File: config.mk
export PLATFORM = ihp-sg13g2
export DESIGN_NAME = mem_arbiter
export DESIGN_NICKNAME = d
export VERILOG_FILES = /design/src/rtl/mem_arbiter.sv
export SDC_FILE = /design/constraint.sdc
export NUM_CORES = 1
export LEC_CHECK = 0
export BUFFER_PORTS_ARGS = -buffer_cell sg13g2_buf_1
export CORE_MARGIN = 20
export CORE_UTILIZATION = 35
export CTS_CLUSTER_DIAMETER = 100
export DETAILED_ROUTE_END_ITERATION = 12
export HOLD_SLACK_MARGIN = 0.05
export PLACE_DENSITY_LB_ADDON = 0.3
export SLEW_MARGIN = 20
export SYNTH_ARGS = -nofsm -noshare
export SYNTH_HDL_FRONTEND = slang
export SYNTH_SLANG_ARGS = --single-unit
File: constraint.sdc
create_clock -name clk -period 1.65 [get_ports clk]
set_input_delay 0.165 -clock clk [delete_from_list [all_inputs] [get_ports clk]]
set_output_delay 0.165 -clock clk [all_outputs]
set_load 0.005 [all_outputs]
File: src/rtl/mem_arbiter.sv
// Single-port memory arbiter: serialises instruction fetches and load/store
// transactions onto one registered memory bus, with flush and bus-timeout handling.
module mem_arbiter #(
  parameter int ADDR_W  = 32,
  parameter int DATA_W  = 32,
  parameter int TIMEOUT = 15
) (
  input  logic              clk,
  input  logic              rst_n,
  input  logic              if_req_i,
  input  logic [ADDR_W-1:0] if_addr_i,
  input  logic              if_flush_i,
  output logic              if_ack_o,
  output logic [DATA_W-1:0] if_rdata_o,
  output logic              if_stall_o,
  input  logic              ls_req_i,
  input  logic              ls_we_i,
  input  logic [ADDR_W-1:0] ls_addr_i,
  input  logic [DATA_W-1:0] ls_wdata_i,
  output logic              ls_ack_o,
  output logic [DATA_W-1:0] ls_rdata_o,
  output logic              ls_stall_o,
  output logic              mem_req_o,
  output logic              mem_we_o,
  output logic [ADDR_W-1:0] mem_addr_o,
  output logic [DATA_W-1:0] mem_wdata_o,
  input  logic              mem_ready_i,
  input  logic [DATA_W-1:0] mem_rdata_i,
  output logic              bus_err_o
);

  localparam int CNT_W = (TIMEOUT > 0) ? $clog2(TIMEOUT + 1) : 1;
  // Abort fires in the busy cycle whose count would reach TIMEOUT.
  localparam logic [CNT_W-1:0] CNT_LAST = (TIMEOUT > 0) ? CNT_W'(TIMEOUT - 1) : '0;

  typedef enum logic [1:0] {
    IDLE  = 2'd0,
    FETCH = 2'd1,
    DATA  = 2'd2
  } state_t;

  function automatic logic [CNT_W-1:0] cnt_sat_inc(input logic [CNT_W-1:0] c);
    return (c == {CNT_W{1'b1}}) ? c : c + CNT_W'(1);
  endfunction

  function automatic logic [DATA_W-1:0] rdata_sel(input logic abort,
                                                  input logic [DATA_W-1:0] d);
    return abort ? '0 : d;
  endfunction

  state_t            state_q, state_d;
  logic              mem_req_q, mem_req_d;
  logic              mem_we_q, mem_we_d;
  logic [ADDR_W-1:0] mem_addr_q, mem_addr_d;
  logic [DATA_W-1:0] mem_wdata_q, mem_wdata_d;
  logic              bus_err_q, bus_err_d;
  logic              flushed_q, flushed_d;
  logic [CNT_W-1:0]  cnt_q, cnt_d;

  logic              busy;
  logic              timeout_hit;
  logic              done;
  logic              fetch_ok;
  logic              ls_done;
  logic [DATA_W-1:0] rdata_eff;
  logic              grant_ls;
  logic              grant_if;
  logic              go_idle;

  always_comb begin
    busy        = (state_q != IDLE);
    timeout_hit = (TIMEOUT != 0) && busy && !mem_ready_i && (cnt_q == CNT_LAST);
    done        = busy && (mem_ready_i || timeout_hit);
    rdata_eff   = rdata_sel(timeout_hit, mem_rdata_i);
    // A flush on the completion cycle itself still drops the fetch.
    fetch_ok    = (state_q == FETCH) && done && !flushed_q && !if_flush_i;
    ls_done     = (state_q == DATA) && done;

    if_ack_o    = fetch_ok;
    if_rdata_o  = fetch_ok ? rdata_eff : '0;
    ls_ack_o    = ls_done;
    ls_rdata_o  = (ls_done && !mem_we_q) ? rdata_eff : '0;
    if_stall_o  = rst_n & if_req_i & ~fetch_ok;
    ls_stall_o  = rst_n & ls_req_i & ~ls_done;
  end

  always_comb begin
    state_d     = state_q;
    mem_req_d   = mem_req_q;
    mem_we_d    = mem_we_q;
    mem_addr_d  = mem_addr_q;
    mem_wdata_d = mem_wdata_q;
    flushed_d   = flushed_q;
    cnt_d       = cnt_q;
    bus_err_d   = timeout_hit;
    grant_ls    = 1'b0;
    grant_if    = 1'b0;
    go_idle     = 1'b0;

    // The requester that just completed is masked, so contention alternates.
    case (state_q)
      IDLE: begin
        if (ls_req_i)      grant_ls = 1'b1;
        else if (if_req_i) grant_if = 1'b1;
      end
      FETCH: begin
        if (done) begin
          if (ls_req_i) grant_ls = 1'b1;
          else          go_idle  = 1'b1;
        end else begin
          flushed_d = flushed_q | if_flush_i;
          cnt_d     = cnt_sat_inc(cnt_q);
        end
      end
      DATA: begin
        if (done) begin
          if (if_req_i) grant_if = 1'b1;
          else          go_idle  = 1'b1;
        end else begin
          cnt_d = cnt_sat_inc(cnt_q);
        end
      end
      default: go_idle = 1'b1;
    endcase

    if (grant_ls) begin
      state_d     = DATA;
      mem_req_d   = 1'b1;
      mem_we_d    = ls_we_i;
      mem_addr_d  = ls_addr_i;
      mem_wdata_d = ls_wdata_i;
      flushed_d   = 1'b0;
      cnt_d       = '0;
    end else if (grant_if) begin
      state_d     = FETCH;
      mem_req_d   = 1'b1;
      mem_we_d    = 1'b0;
      mem_addr_d  = if_addr_i;
      flushed_d   = 1'b0;
      cnt_d       = '0;
    end else if (go_idle) begin
      state_d     = IDLE;
      mem_req_d   = 1'b0;
      flushed_d   = 1'b0;
      cnt_d       = '0;
    end
  end

  always_ff @(posedge clk or negedge rst_n) begin
    if (!rst_n) begin
      state_q     <= IDLE;
      mem_req_q   <= 1'b0;
      mem_we_q    <= 1'b0;
      mem_addr_q  <= '0;
      mem_wdata_q <= '0;
      bus_err_q   <= 1'b0;
      flushed_q   <= 1'b0;
      cnt_q       <= '0;
    end else begin
      state_q     <= state_d;
      mem_req_q   <= mem_req_d;
      mem_we_q    <= mem_we_d;
      mem_addr_q  <= mem_addr_d;
      mem_wdata_q <= mem_wdata_d;
      bus_err_q   <= bus_err_d;
      flushed_q   <= flushed_d;
      cnt_q       <= cnt_d;
    end
  end

  assign mem_req_o   = mem_req_q;
  assign mem_we_o    = mem_we_q;
  assign mem_addr_o  = mem_addr_q;
  assign mem_wdata_o = mem_wdata_q;
  assign bus_err_o   = bus_err_q;

endmodule

# [Yosys cells after proc, flatten, opt, wreduce, memory -nomap -nowiden]
# Index checks and enable logic that the tools add are counted.
[word_totals] output_inout_bits=135 inputBits=135 word_cells=80 register_bits=74
[op_classes] n_mux=36 n_addsub=1 bitwise=7 n_eq_ne=6 n_reduce_logical=22
[ops] cell="2-to-1 mux 32 bit" n=5
[ops] cell="2-to-1 mux 4 bit" n=6
[ops] cell="2-to-1 mux 1 bit" n=19
[ops] cell="== test 4 bit, second input constant" n=2
[ops] cell="logical AND 1 bit" n=8
[ops] cell="nonzero test 4 bit" n=2
[ops] cell="2-to-1 mux 2 bit" n=3
[ops] cell="adder 4 x 1 -> 4 bit, second input constant" n=1
[ops] cell="bitwise AND 1 bit" n=4
[ops] cell="zero test 1 bit" n=4
[ops] cell="inequality test 4 x 1 -> 1 bit, second input constant" n=1
[ops] cell="inequality test 4 bit, second input constant" n=1
[ops] cell="case mux 1 bit (2 select lines)" n=2
[ops] cell="nonzero test 2 bit" n=2
[ops] cell="case mux 1 bit (3 select lines)" n=1
[ops] cell="AND reduction 3 bit" n=1
[ops] cell="nonzero test 3 bit" n=1
[ops] cell="== test 2 x 1 -> 1 bit, second input constant" n=1
[ops] cell="== test 2 bit, second input constant" n=1
[ops] cell="zero test 2 bit" n=1
[ops] cell="NOT 1 bit" n=2
[ops] cell="AND reduction 2 bit" n=1
[ops] cell="OR reduction 2 bit" n=1
[ops] cell="logical OR 1 bit" n=1
[ops] cell="bitwise OR 1 bit" n=1

# [Longest topological paths before layout]
# Gate-level depths: netlist (run 1).
[logic_depth] depth_word=10 depth_mapped=8

# [Least setup slack after synthesis (run 1)]
# OpenSTA, ideal clock, no wires.
[synth_path] kind="reg2reg" from="reg cnt_q[1]" to="reg mem_addr_q[0] (netlist: mem_addr_o[0])" path_stages_with_launch=9 required_ns=1.528 arrival_ns=1.090 setup_slack_ns=0.439 n_path_buf=3 setup_time_ns=0.122 cell_sequence="dfrbpq_1 and2_1 buf_4 a21o_2 nor2b_2 buf_8 buf_16 mux2_1 mux2_1"
[synth_between] elab_chain_cells=7
[synth_lines] element="start: declaration" line_no="58" rtl="logic [CNT_W-1:0] cnt_q, cnt_d;"
[synth_lines] element="start signal: assignment" line_no="167" rtl="cnt_q <= cnt_d;"
[synth_lines] element="== test 4 bit (*)" line_no="72" rtl="timeout_hit = (TIMEOUT != 0) && busy && !mem_ready_i && (cnt_q == CNT_LAST);"
[synth_lines] element="logical AND 1 bit (*)" line_no="72"
[synth_lines] element="logical OR 1 bit (*)" line_no="73" rtl="done = busy && (mem_ready_i || timeout_hit);"
[synth_lines] element="logical AND 1 bit (*)" line_no="73"
[synth_lines] element="2-to-1 mux 1 bit (on tied branches)" line_no="107, 116"
[synth_lines] element="case mux 1 bit (2 select lines)" line_no="101" rtl="case (state_q)"
[synth_lines] element="2-to-1 mux 32 bit or nonzero test 2 bit (tied branches)"
[synth_lines] element="end signal: assignment" line_no="163" rtl="mem_addr_q <= mem_addr_d;"
[synth_lines] element="end: declaration" line_no="54" rtl="logic [ADDR_W-1:0] mem_addr_q, mem_addr_d;"
# Every way passes the cells marked *; elsewhere a longest branch is shown, timed or not.
# A chain may end at the register's enable or synchronous reset.

# [Worst setup path after layout (run 1)]
[layout_path] from="reg cnt_q[1]" to="out ls_rdata_o[3]"
[layout_between] elab_chain_cells=7
[layout_lines] element="== test 4 bit (*)" line_no="72"
[layout_lines] element="logical AND 1 bit (*)" line_no="72"
[layout_lines] element="logical OR 1 bit" line_no="73"
[layout_lines] element="logical AND 1 bit" line_no="73"
[layout_lines] element="logical AND 1 bit" line_no="77" rtl="ls_done = (state_q == DATA) && done;"
[layout_lines] element="logical AND 1 bit" line_no="82" rtl="ls_rdata_o = (ls_done && !mem_we_q) ? rdata_eff : '0;"
[layout_lines] element="2-to-1 mux 32 bit (*)" line_no="82"
[layout_lines] element="end: declaration" line_no="21" rtl="output logic [DATA_W-1:0] ls_rdata_o,"
# Marks and branches as above.

==> out/results.tsv, run 1 <==
stage	metric	value	unit
logic_synthesis	synth warn	1	
floorplanning	Tap Cells	0	
grt	antenna violations before repair	0	
routing	DRC viols	0	
pwr	sequential share of power	0.493	
logic_synthesis	Post-Synthesis Net Count	487	
timing	max-fanout violation count	1	
routing	wire per inst	28.4	µm
routing	DR iter-0 viols	141	
critical_path	CP peak stage delay	0.21	ns
timing	Fin Clk Skew	0.00869	ns
floorplanning	Die ar.	0.0329	mm²
clock_tree	H-tree levels	4	
timing	Rel. slew slack	0.880	
logic_synthesis	Mapped Cells	352	
timing	min Tclk post-route	1.57	ns
final_layout	final-layout fill cell count	1061	
routing	Vias	3600	
critical_path	Critical Path Sink Type	output pin	
final_layout	synthesis-to-finish area growth	44.4	%
placement	GP Congestion	0.600	
grt	gr ovfl total	0	
clock_tree	root buffer cell	buf_8	
final_layout	share of cells above drive strength 1	0.0766	
logic_synthesis	Seq/Total Area, Yosys	0.517	
floorplanning	Core Rows	36	
clock_tree	Worst-path clk slew	0.03	ns
critical_path	Worst Path Required	1.48	ns
timing	Fin. Hold Viols	0	
worst_hold_path	hold crit path type	in2reg	
pwr	Cell Pwr Density	725	mW/mm²
status	failing checks	max-fanout violations	
clock_tree	clk sinks	74	
critical_path	Setup CP Type	reg2out	
placement	Port Buffer Count	269	
logic_synthesis	Netlist cell types	26	
critical_path	buffer and inverter count on the worst path	3	
clock_tree	clock tree from TritonCTS	done	
pwr	peak supply drop	0.00600	V
critical_path	Worst EP arrival	1.40	ns
timing	f_max	0.639	GHz
timing	final worst slack	0.0843	ns
critical_path	worst path cell trace	and2_2, a21o_2, and2_2, nand2b_2, buf_4, buf_2, nor2_1, buf_1	
critical_path	CP Launch Type	flop	
logic_synthesis	Syn Area/Cell	19.9	µm²
pwr	total power	7.34	mW
logic_synthesis	Mapped Area	0.00701	mm²
floorplanning	Starting Density	0.365	
run	max_cap viols	0	
grt	first-pass GRT wire length	28100	µm
timing	Setup Viol. Count Final	0	
placement	dpl hpwl	16600	µm
pwr	Sw Ratio	0.211	
floorplanning	I/O pin count	270	
grt	Total GRT Usage	0.0767	
grt	largest net degree at the start of global routing	17	
pwr	switching power total	1.55	mW
final_layout	Layout Nets	823	
clock_tree	cts bufs inserted	17	
routing	DRT antenna net count	0	
routing	average vias per placed instance	5.20	
placement	dpl ws	0.154	ns
grt	number of global-route vias before repair	3685	
routing	drt first pass iters	4	
pwr	Int Power	5.79	mW
floorplanning	Die Height	181	µm
timing	Slew Limit Fails	0	
clock_tree	worst-skew pair later-pin latency	0.29	ns
critical_path	cell family with most CP delay	simple AND/OR/NAND/NOR gates	
timing	period utilization	0.949	
critical_path	Worst path slowest cell	dfrbpq_1	
critical_path	crit path max fanout	8	
clock_tree	clk buf depth	2	
final_layout	ant diodes	0	
pwr	combinational power share	0.227	
critical_path	most frequent CP cell	and2_2	
pwr	Lkg Pwr	642	nW
floorplanning	chip width	181	µm
routing	WL final	19600	µm
floorplanning	core box area	0.0192	mm²
pwr	clock power share	0.281	
timing	RSZ-0062 raised after global routing	yes	
status	outcome	finished, violations left	
logic_synthesis	#FFs+latches synth	74	
logic_synthesis	top_reg_cell synth	dfrbpq_1	
timing	worst slew pin tran	0.301	ns
worst register-to-register path, delay by kind of cell (launching register included):
kind / cells / stage delay (ns)
and+or+nand+nor: 2 / 0.28
muxes: 1 / 0.22
buffers and inverters: 4 / 0.58
AOI/OAI and AO/OA: 1 / 0.14
DFF: 1 / 0.21
repair_timing:
item | in CTS | in global routing
setup buffers | 7 | 2
hold buffers | 3 | 11
endpoints found under the setup margin | 43 | 42
gates cloned | 0 | 0
resized for setup | 2 | 9
pin swaps | 1 | 1
endpoints found under the hold margin | 3 | 11
area by class of cell:
class | count | area (µm²) | area share
multi-input combinational | 243 | 2940 | 0.291
sequential | 74 | 3630 | 0.359
timing repair buffer | 342 | 2710 | 0.268
clock buffer | 17 | 749 | 0.0741
inverter | 10 | 54.4 | 0.00538
clock inverter | 6 | 32.7 | 0.00323
path summary, 6_finish.rpt:
| kind | from | endpoint | slack (ns) | cells after the start |
|---|---|---|---|---|
| worst max-delay path | cnt_q[1]$_DFFE_PN0P_ | ls_rdata_o[3] | 0.08 | 8 |
| worst max register to register | cnt_q[3]$_DFFE_PN0P_ | mem_wdata_o[3]$_DFFE_PN0P_ | 0.11 | 8 |
| worst min register to register | mem_req_o$_DFFE_PN0P_ | mem_req_o$_DFFE_PN0P_ | 0.30 | 2 |
| min in group asynchronous | rst_n | mem_addr_o[2]$_DFFE_PN0P_ | 0.22 | 1 |
| max in group asynchronous | rst_n | mem_wdata_o[17]$_DFFE_PN0P_ | 0.97 | 4 |
| worst min-delay path | ls_wdata_i[24] | mem_wdata_o[24]$_DFFE_PN0P_ | 0.07 | 2 |
placed cells by master, fill, tap and decap left out, types with 4 or more instances in the layout:
cell type      Yosys  routed
buf_1              8     307
mux2_1            89      89
dfrbpq_1          74      73
nor2_1            71      71
nand2_1           35      35
inv_1             10      16
buf_16             2      16
dlygate4sd3_1      0      14
buf_2              3      14
a21oi_1            7       7
o21ai_1            7       7
mux2_2             7       7
nor3_1             5       5
buf_8              5       4
buf_4              7       4
kinds of logic (layout without fill, tap and decap cells):
| group | count (synthesis) | in the layout | synth area share |
|---|---|---|---|
| flops | 74 | 74 | 0.517 |
| simple gates | 128 | 128 | 0.141 |
| compound gates | 19 | 19 | 0.0269 |
| mux | 96 | 96 | 0.250 |
| buf+inv | 35 | 375 | 0.0642 |
cell usage after synthesis (3+ instances only):
cell type | instances | area, µm²
nor2_1 | 71 | 515
mux2_2 | 7 | 140
nand2_1 | 35 | 254
a21oi_1 | 7 | 63.5
nor3_1 | 5 | 45.4
inv_1 | 10 | 54.4
o21ai_1 | 7 | 63.5
buf_8 | 5 | 118
buf_4 | 7 | 102
buf_2 | 3 | 27.2
dfrbpq_1 | 74 | 3630
buf_1 | 8 | 58.1
and2_1 | 3 | 27.2
nand3_1 | 3 | 27.2
mux2_1 | 89 | 1610
nand2b_1 | 3 | 27.2
power by group through the flow:
| stage | Combinational, mW | Clock, mW | Sequential [mW] |
|---|---|---|---|
| floorplan | 0.962 | 0 | 3.61 |
| global placement | 1.64 | 0 | 3.62 |
| detailed placement | 1.66 | 0 | 3.63 |
| CTS | 1.68 | 2.09 | 3.62 |
| global route | 1.83 | 2.16 | 3.68 |
| finish | 1.66 | 2.06 | 3.62 |
flip-flops by register name, summed over array words and instances (netlist names):
signal and cells:
mem_wdata_o 32, mem_addr_o 32, bus_err_o 1, cnt_q 4, mem_req_o 1, mem_we_o 1, flushed_q 1, state_q 2
stage by stage:
| stage | TNS (ns) | instance area (µm²) | utilization | hold WS (ns) | std cells |
|---|---|---|---|---|---|
| after detailed placement | 0 | 9010 | 0.469 | 0.300 | 646 |
| after global placement | 0 | 9010 | 0.469 | 0.294 | 646 |
| after global routing | -0.00589 | 10100 | 0.527 | 0.0501 | 692 |
| final | 0 | 10100 | 0.527 | 0.0664 | 692 |
| after CTS | 0 | 9900 | 0.515 | 0.0514 | 679 |
| after floorplan | 0 | 7010 | - | 0.262 | 352 |
routing by layer:
metal	GRT usage	routed length, µm
Metal5	0	0
Metal3	0.114	8140
Metal2	0.203	11200
Metal4	0	296
No activity file was read; power rests on OpenSTA's default activity.
==> run 2, diff against run 1 <==
==> constraint.sdc (replaced) <==
create_clock -name clk -period 1.65 [get_ports clk]
set_input_delay 0.2475 -clock clk [delete_from_list [all_inputs] [get_ports clk]]
set_output_delay 0.2475 -clock clk [all_outputs]
set_load 0.005 [all_outputs]
==> run 2 against run 1 <==
The flow still finishes with violations (max-fanout violations); setup slack got worse by 0.014 ns; clock-buffer cell count is the same; core utilization fell by 0.89 points; power about the same; hold slack better by 0.074 ns; clock power about the same; cell count down 2.2%; wire length is 2.4% lower; largest cell class unchanged; highest routed layer unchanged.
==> out/results.tsv, run 2 (synthesis gave the netlist of run 1 again) <==
stage	metric	value	unit	change
status	outcome	finished, violations left		
status	failing checks	max-fanout violations		
critical_path	cell family with most CP delay	simple AND/OR/NAND/NOR gates		
routing	Vias	3521		-2.2%
final_layout	Layout Nets	808		-1.8%
pwr	switching power total	1.54	mW	-0.47%
grt	GRT busiest layer	Metal2		
critical_path	Stages on worst setup path	8		unchanged
critical_path	reg2reg start	cnt_q[1]$_DFFE_PN0P_		
clock_tree	clk buf depth	2		unchanged
timing	f_max	0.633	GHz	-0.86%
critical_path	CP peak stage delay	0.21	ns	about the same
final_layout	ant diodes	0		unchanged
timing	setup tns final	0	ns	unchanged
floorplanning	Die Height	181	µm	unchanged
pwr	Lkg Pwr	652	nW	+1.6%
critical_path	Worst EP arrival	1.33	ns	-0.07 ns
timing	Setup Viol. Count Final	0		unchanged
critical_path	worst r2r dst	mem_addr_o[30]$_DFFE_PN0P_		
final_layout	synthesis-to-finish area growth	42.0	%	
critical_path	flop2flop setup slack	0.10	ns	about the same
final_layout	Util after Layout	0.518		-0.00888
run	max_cap viols	0		unchanged
critical_path	most frequent CP cell	and2_2		
routing	average vias per placed instance	5.20		about the same
placement	Port Buffer Count	269		unchanged
grt	Metal2 usage in global routing	0.197		-0.00597
critical_path	CP Launch Type	flop		
critical_path	Worst Path Required	1.40	ns	-0.08 ns
floorplanning	Die ar.	0.0329	mm²	unchanged
pwr	clock power share	0.280		about the same
clock_tree	clock tree from TritonCTS	done		
clock_tree	clk sinks	74		unchanged
timing	Fin. Hold Viols	0		unchanged
floorplanning	Tap Cells	0		unchanged
pwr	sequential share of power	0.492		about the same
pwr	Int Power	5.80	mW	+0.20%
final_layout	commonest non-fill, non-tap cell in the layout	buf_1		
worst_hold_path	hold path depth	3		+1
timing	period utilization	0.957		+0.00824
clock_tree	Worst-path clk slew	0.03	ns	about the same
grt	number of global-route vias before repair	3683		-0.054%
pwr	peak supply drop	0.00670	V	+12%
floorplanning	chip width	181	µm	unchanged
clock_tree	root buffer cell	buf_8		
placement	GP Congestion	0.606		+0.88%
floorplanning	core box area	0.0192	mm²	unchanged
pwr	Cell Pwr Density	738	mW/mm²	+1.8%
clock_tree	cts bufs inserted	17		unchanged
routing	DRC viols	0		unchanged
routing	drt first pass iters	4		unchanged
clock_tree	hold buffers post-CTS	0		-3
clock_tree	worst-skew pair later-pin latency	0.29	ns	about the same
timing	worst slew pin tran	0.267	ns	-0.0336 ns
timing	Hold Worst Slack	0.140	ns	+0.0738 ns
routing	DRT antenna net count	0		unchanged
routing	WL final	19200	µm	-2.4%
grt	antenna violations before repair	0		unchanged
final_layout	share of cells above drive strength 1	0.0916		+0.0150
worst_hold_path	hold crit path type	in2reg		
placement	dpl hpwl	16500	µm	-0.31%
floorplanning	Starting Density	0.365		unchanged
critical_path	reg2reg path depth	9		+1
critical_path	buffer and inverter count on the worst path	3		unchanged
timing	Fin Clk Skew	0.00871	ns	+0.0000197 ns
grt	first-pass GRT wire length	27700	µm	-1.5%
critical_path	worst path cell trace	and2_2, a21o_2, and2_2, nand2b_2, buf_8, buf_2, nor2_1, buf_1		
grt	GRT Metal3 Usage	0.116		+0.00166
worst_hold_path	worst hold start	ls_we_i		
worst_hold_path	WHS Endpoint	mem_we_o$_DFFE_PN0P_		
critical_path	Worst path slowest cell	dfrbpq_1		
timing	min Tclk post-route	1.58	ns	+0.0136 ns
timing	max-fanout violation count	1		unchanged
critical_path	Critical Path Sink Type	output pin		
grt	gr ovfl total	0		unchanged
routing	wire per inst	28.3	µm	-0.19%
routing	DR iter-0 viols	160		+13%
critical_path	Setup CP Type	reg2out		
grt	largest net degree at the start of global routing	17		unchanged
clock_tree	H-tree levels	4		unchanged
pwr	total power	7.34	mW	about the same
final_layout	most frequent cells in the layout	buf_1 (299), mux2_1 (89), nor2_1 (71), dfrbpq_1 (71), nand2_1 (35)		
floorplanning	Core Rows	36		unchanged
floorplanning	I/O pin count	270		unchanged
timing	RSZ-0062 raised after global routing	no		
pwr	combinational power share	0.228		about the same
pwr	Sw Ratio	0.210		-0.00111
timing	Slew Limit Fails	0		unchanged
timing	Rel. slew slack	0.893		+0.0134
grt	Total GRT Usage	0.0759		-0.000827
grt	Metal4 Use GR	0		unchanged
critical_path	crit path max fanout	6		-2
-- run 2: changes by cell type in the layout (fill, tap and decap cells not counted) --
| cell | change |
|---|---|
| buf_1 | -8 |
| buf_2 | +3 |
| buf_4 | +1 |
| buf_8 | +3 |
| dfrbpq_1 | -2 |
| dfrbpq_2 | +2 |
| dlygate4sd3_1 | -14 |
-- run 2: power groups by stage --
stage / Combinational (mW) / Sequential, mW / Clock, mW
final: 1.67 / 3.61 / 2.06
after global routing: 1.84 / 3.67 / 2.17
after CTS: 1.70 / 3.62 / 2.10
after detailed placement: 1.69 / 3.63 / 0
after global placement: 1.67 / 3.62 / 0
after floorplan: 0.962 / 3.61 / 0
-- run 2: metal layers --
layer / wire, µm / up-vias
Metal5: 0 / -
Metal4: 260 / 0
Metal2: 10700 / 1596
Metal3: 8210 / 43
Metal1: - / 1882
-- run 2: area by class of cell --
cell class                      count  area [µm²]
Inverter                           10        54.4
Clock inverter                      6        32.7
Fill cell                        1063        9260
Multi-Input combinational cell    243        2940
Timing Repair Buffer              327        2540
Sequential cell                    74        3630
Clock buffer                       17         749
-- run 2: timing repair --
| item | in CTS | in global routing |
|---|---|---|
| setup buffers | 3 | 0 |
| gates resized for setup | 10 | 16 |
| endpoints found under the setup margin | 57 | 57 |
| cloned | 0 | 0 |
| endpoints found under the hold margin | 0 | 0 |
| pin swaps | 1 | 1 |
-- run 2: worst max path at each step --
stage | slack [ns] | startpoint | endpoint
after floorplan | 0.43 | cnt_q[1]$_DFFE_PN0P_ | if_rdata_o[10]
after global placement | 0.20 | cnt_q[1]$_DFFE_PN0P_ | ls_rdata_o[3]
after detailed placement | 0.14 | cnt_q[1]$_DFFE_PN0P_ | ls_rdata_o[6]
after CTS | 0.006 | cnt_q[1]$_DFFE_PN0P_ | ls_rdata_o[6]
after global routing | 0.004 | cnt_q[1]$_DFFE_PN0P_ | ls_rdata_o[27]
final | 0.07 | cnt_q[1]$_DFFE_PN0P_ | ls_rdata_o[17]
-- run 2: worst reg2reg max path, stage by stage (launching register included) --
cell	delay, ns
dfrbpq_1	0.21
and2_2	0.13
buf_2	0.09
buf_1	0.09
a21o_2	0.14
nor2b_2	0.15
buf_8	0.11
buf_1	0.20
mux2_1	0.21
mux2_1	0.11
-- run 2: stage by stage --
step,cells,area (µm²),setup WS (ns)
after global placement,650,9050,0.200
after floorplan,352,7010,0.429
after CTS,677,9880,0.00591
after global routing,677,9950,0.00398
after detailed placement,651,9060,0.144
final,677,9950,0.0707
==> run 3, diff against run 2 <==
Settings changed: CORE_UTILIZATION 35 to 45, RECOVER_POWER set to 25.
==> run 3 against run 2 <==
The flow still finishes with violations (max-fanout violations); power down 12%; flip-flop and latch count unchanged; clock-buffer cell count unchanged; clock skew down 0.0048 ns; wire length down 1.1%; die area down 18%; sequential share of layout area up 0.95 points; fmax down 0.90%; critical endpoint is now ls_rdata_o[12]; highest routed layer unchanged.
==> out/results.tsv, run 3 (synthesis gave the netlist of run 1 again) <==
stage	metric	value	unit	change
status	outcome	finished, violations left		
status	failing checks	max-fanout violations		
clock_tree	clk sinks	74		unchanged
final_layout	FF+latch area	0.00363	mm²	about the same
placement	dpl hpwl	15900	µm	-3.6%
clock_tree	H-tree levels	4		unchanged
clock_tree	worst-skew pair later-pin latency	0.33	ns	+0.04 ns
grt	gr ovfl total	0		unchanged
critical_path	Worst Path Required	1.40	ns	about the same
final_layout	share of cells above drive strength 1	0.124		+0.0327
pwr	peak supply drop	0.00986	V	+47%
grt	first-pass GRT wire length	26700	µm	-3.5%
timing	min Tclk post-route	1.59	ns	+0.0144 ns
placement	dpl ws	0.0997	ns	-0.0441 ns
routing	Routed Metal2 length	10700	µm	-0.11%
floorplanning	Tap Cells	0		unchanged
routing	WL final	18900	µm	-1.1%
placement	placed cell areas	0.00899	mm²	-0.70%
clock_tree	Worst-path clk slew	0.03	ns	about the same
floorplanning	Die ar.	0.0271	mm²	-18%
floorplanning	Die Height	165	µm	-9.2%
routing	wire per inst	27.7	µm	-2.1%
routing	DRT antenna net count	0		unchanged
placement	GP Congestion	0.613		+1.2%
pwr	Cell Pwr Density	670	mW/mm²	-9.2%
floorplanning	chip width	165	µm	-9.2%
routing	WL Metal3	7910	µm	-3.7%
placement	Port Buffer Count	269		unchanged
timing	worst slew pin tran	0.263	ns	-0.00475 ns
routing	average vias per placed instance	5.29		+1.7%
clock_tree	root buffer cell	buf_4		
clock_tree	clock tree from TritonCTS	done		
timing	Slew Limit Fails	0		unchanged
timing	Setup Viol. Count Final	0		unchanged
timing	Rel. slew slack	0.895		+0.00189
final_layout	commonest non-fill, non-tap cell in the layout	buf_1		
grt	Total GRT Usage	0.0905		+0.0146
grt	largest net degree at the start of global routing	17		unchanged
routing	Vias	3617		+2.7%
clock_tree	clk buf depth	2		unchanged
critical_path	Critical Path Sink Type	output pin		
final_layout	most frequent cells in the layout	buf_1 (295), mux2_1 (89), dfrbpq_1 (70)		
timing	final worst slack	0.0563	ns	-0.0144 ns
timing	f_max	0.627	GHz	-0.90%
critical_path	CP Launch Type	flop		
timing	max-fanout violation count	1		unchanged
final_layout	synthesis-to-finish area growth	38.4	%	
pwr	Lkg Pwr	392	nW	-40%
floorplanning	I/O pin count	270		unchanged
timing	Fin Clk Skew	0.00392	ns	-0.00479 ns
critical_path	Worst EP arrival	1.35	ns	+0.02 ns
final_layout	Util after Layout	0.645		+0.127
final_layout	final-layout fill cell count	791		-26%
floorplanning	Starting Density	0.466		+0.101
worst_hold_path	hold crit path type	in2reg		
routing	drt first pass iters	4		unchanged
critical_path	crit path max fanout	7		+1
critical_path	Setup CP Type	reg2out		
routing	DRC viols	0		unchanged
timing	RSZ-0062 raised after global routing	yes		
routing	DR iter-0 viols	156		-2.5%
final_layout	final instance area	0.00970	mm²	-2.5%
final_layout	Layout Nets	815		+0.87%
timing	Fin. Hold Viols	0		unchanged
timing	setup tns final	0	ns	unchanged
grt	antenna violations before repair	0		unchanged
final_layout	ant diodes	0		unchanged
floorplanning	core box area	0.0150	mm²	-22%
floorplanning	Core Rows	32		-11%
run	max_cap viols	0		unchanged
timing	period utilization	0.966		+0.00874
grt	number of global-route vias before repair	3637		-1.2%
routing	routed wl Metal4	358	µm	+38%
clock_tree	hold buffers post-CTS	0		unchanged
routing	Top Layer Used	Metal4		
final_layout	area taken by multi-input logic gates	0.00298	mm²	+1.3%
clock_tree	cts bufs inserted	17		unchanged
run 3: changes by cell type in the layout (fill, tap and decap cells not counted), sizes merged:
| cell | previous run | this run |
|---|---|---|
| buf | 344 | 351 |
run 3: layout make-up:
| type | count | area share |
|---|---|---|
| Clock inverter | 6 | 0.00337 |
| Timing Repair Buffer | 334 | 0.269 |
| Inverter | 10 | 0.00561 |
| Sequential cell | 74 | 0.375 |
| Clock buffer | 17 | 0.0404 |
| Multi-Input combinational cell | 243 | 0.307 |
run 3: stage by stage:
| stage | power [mW] | hold WS [ns] | cells |
|---|---|---|---|
| CTS | 6.53 | 0.0803 | 676 |
| detailed placement | 5.29 | 0.300 | 643 |
| finish | 6.50 | 0.0888 | 684 |
| global route | 6.81 | 0.0749 | 684 |
| global placement | 5.24 | 0.291 | 643 |
| floorplan | 4.57 | 0.277 | 352 |
run 3: critical path: stages (launching register included):
cell      delay [ns]
dfrbpq_2        0.20
and2_2          0.12
a21o_2          0.12
and2_2          0.11
nand2b_1        0.08
buf_8           0.10
buf_2           0.07
buf_2           0.08
nor2_2          0.05
buf_2           0.09
run 3: layer usage:
layer,vias up,track usage
Metal2,1636,0.237
Metal5,-,0
Metal3,86,0.136
Metal1,1895,-
Metal4,0,0.000677
run 3: path summary, 6_finish.rpt:
check,startpoint,end,slack [ns],cells past startpoint
hold / removal,ls_we_i,mem_we_o$_DFFE_PN0P_,0.09,3
hold reg to reg,mem_req_o$_DFFE_PN0P_,mem_req_o$_DFFE_PN0P_,0.31,2
min in group asynchronous,rst_n,mem_addr_o[3]$_DFFE_PN0P_,0.19,1
setup reg to reg,cnt_q[1]$_DFFE_PN0P_,mem_wdata_o[2]$_DFFE_PN0P_,0.23,7
setup / recovery,cnt_q[1]$_DFFE_PN0P_,ls_rdata_o[12],0.06,9
max in group asynchronous,rst_n,mem_wdata_o[13]$_DFFE_PN0P_,0.92,3
run 3: power by group:
part	switching (mW)	internal (mW)
registers	0.236	3.37
clock network	0.472	0.741
logic	0.708	0.968
total	1.42	5.08
run 3: repair_timing:
| item | CTS | global route |
|---|---|---|
| endpoints found under the setup margin | 63 | 61 |
| pin swaps | 3 | 4 |
| setup buffers | 10 | 8 |
| gates resized for setup | 10 | 40 |
| hold endpoints to repair | 0 | 0 |
| gates cloned | 0 | 0 |
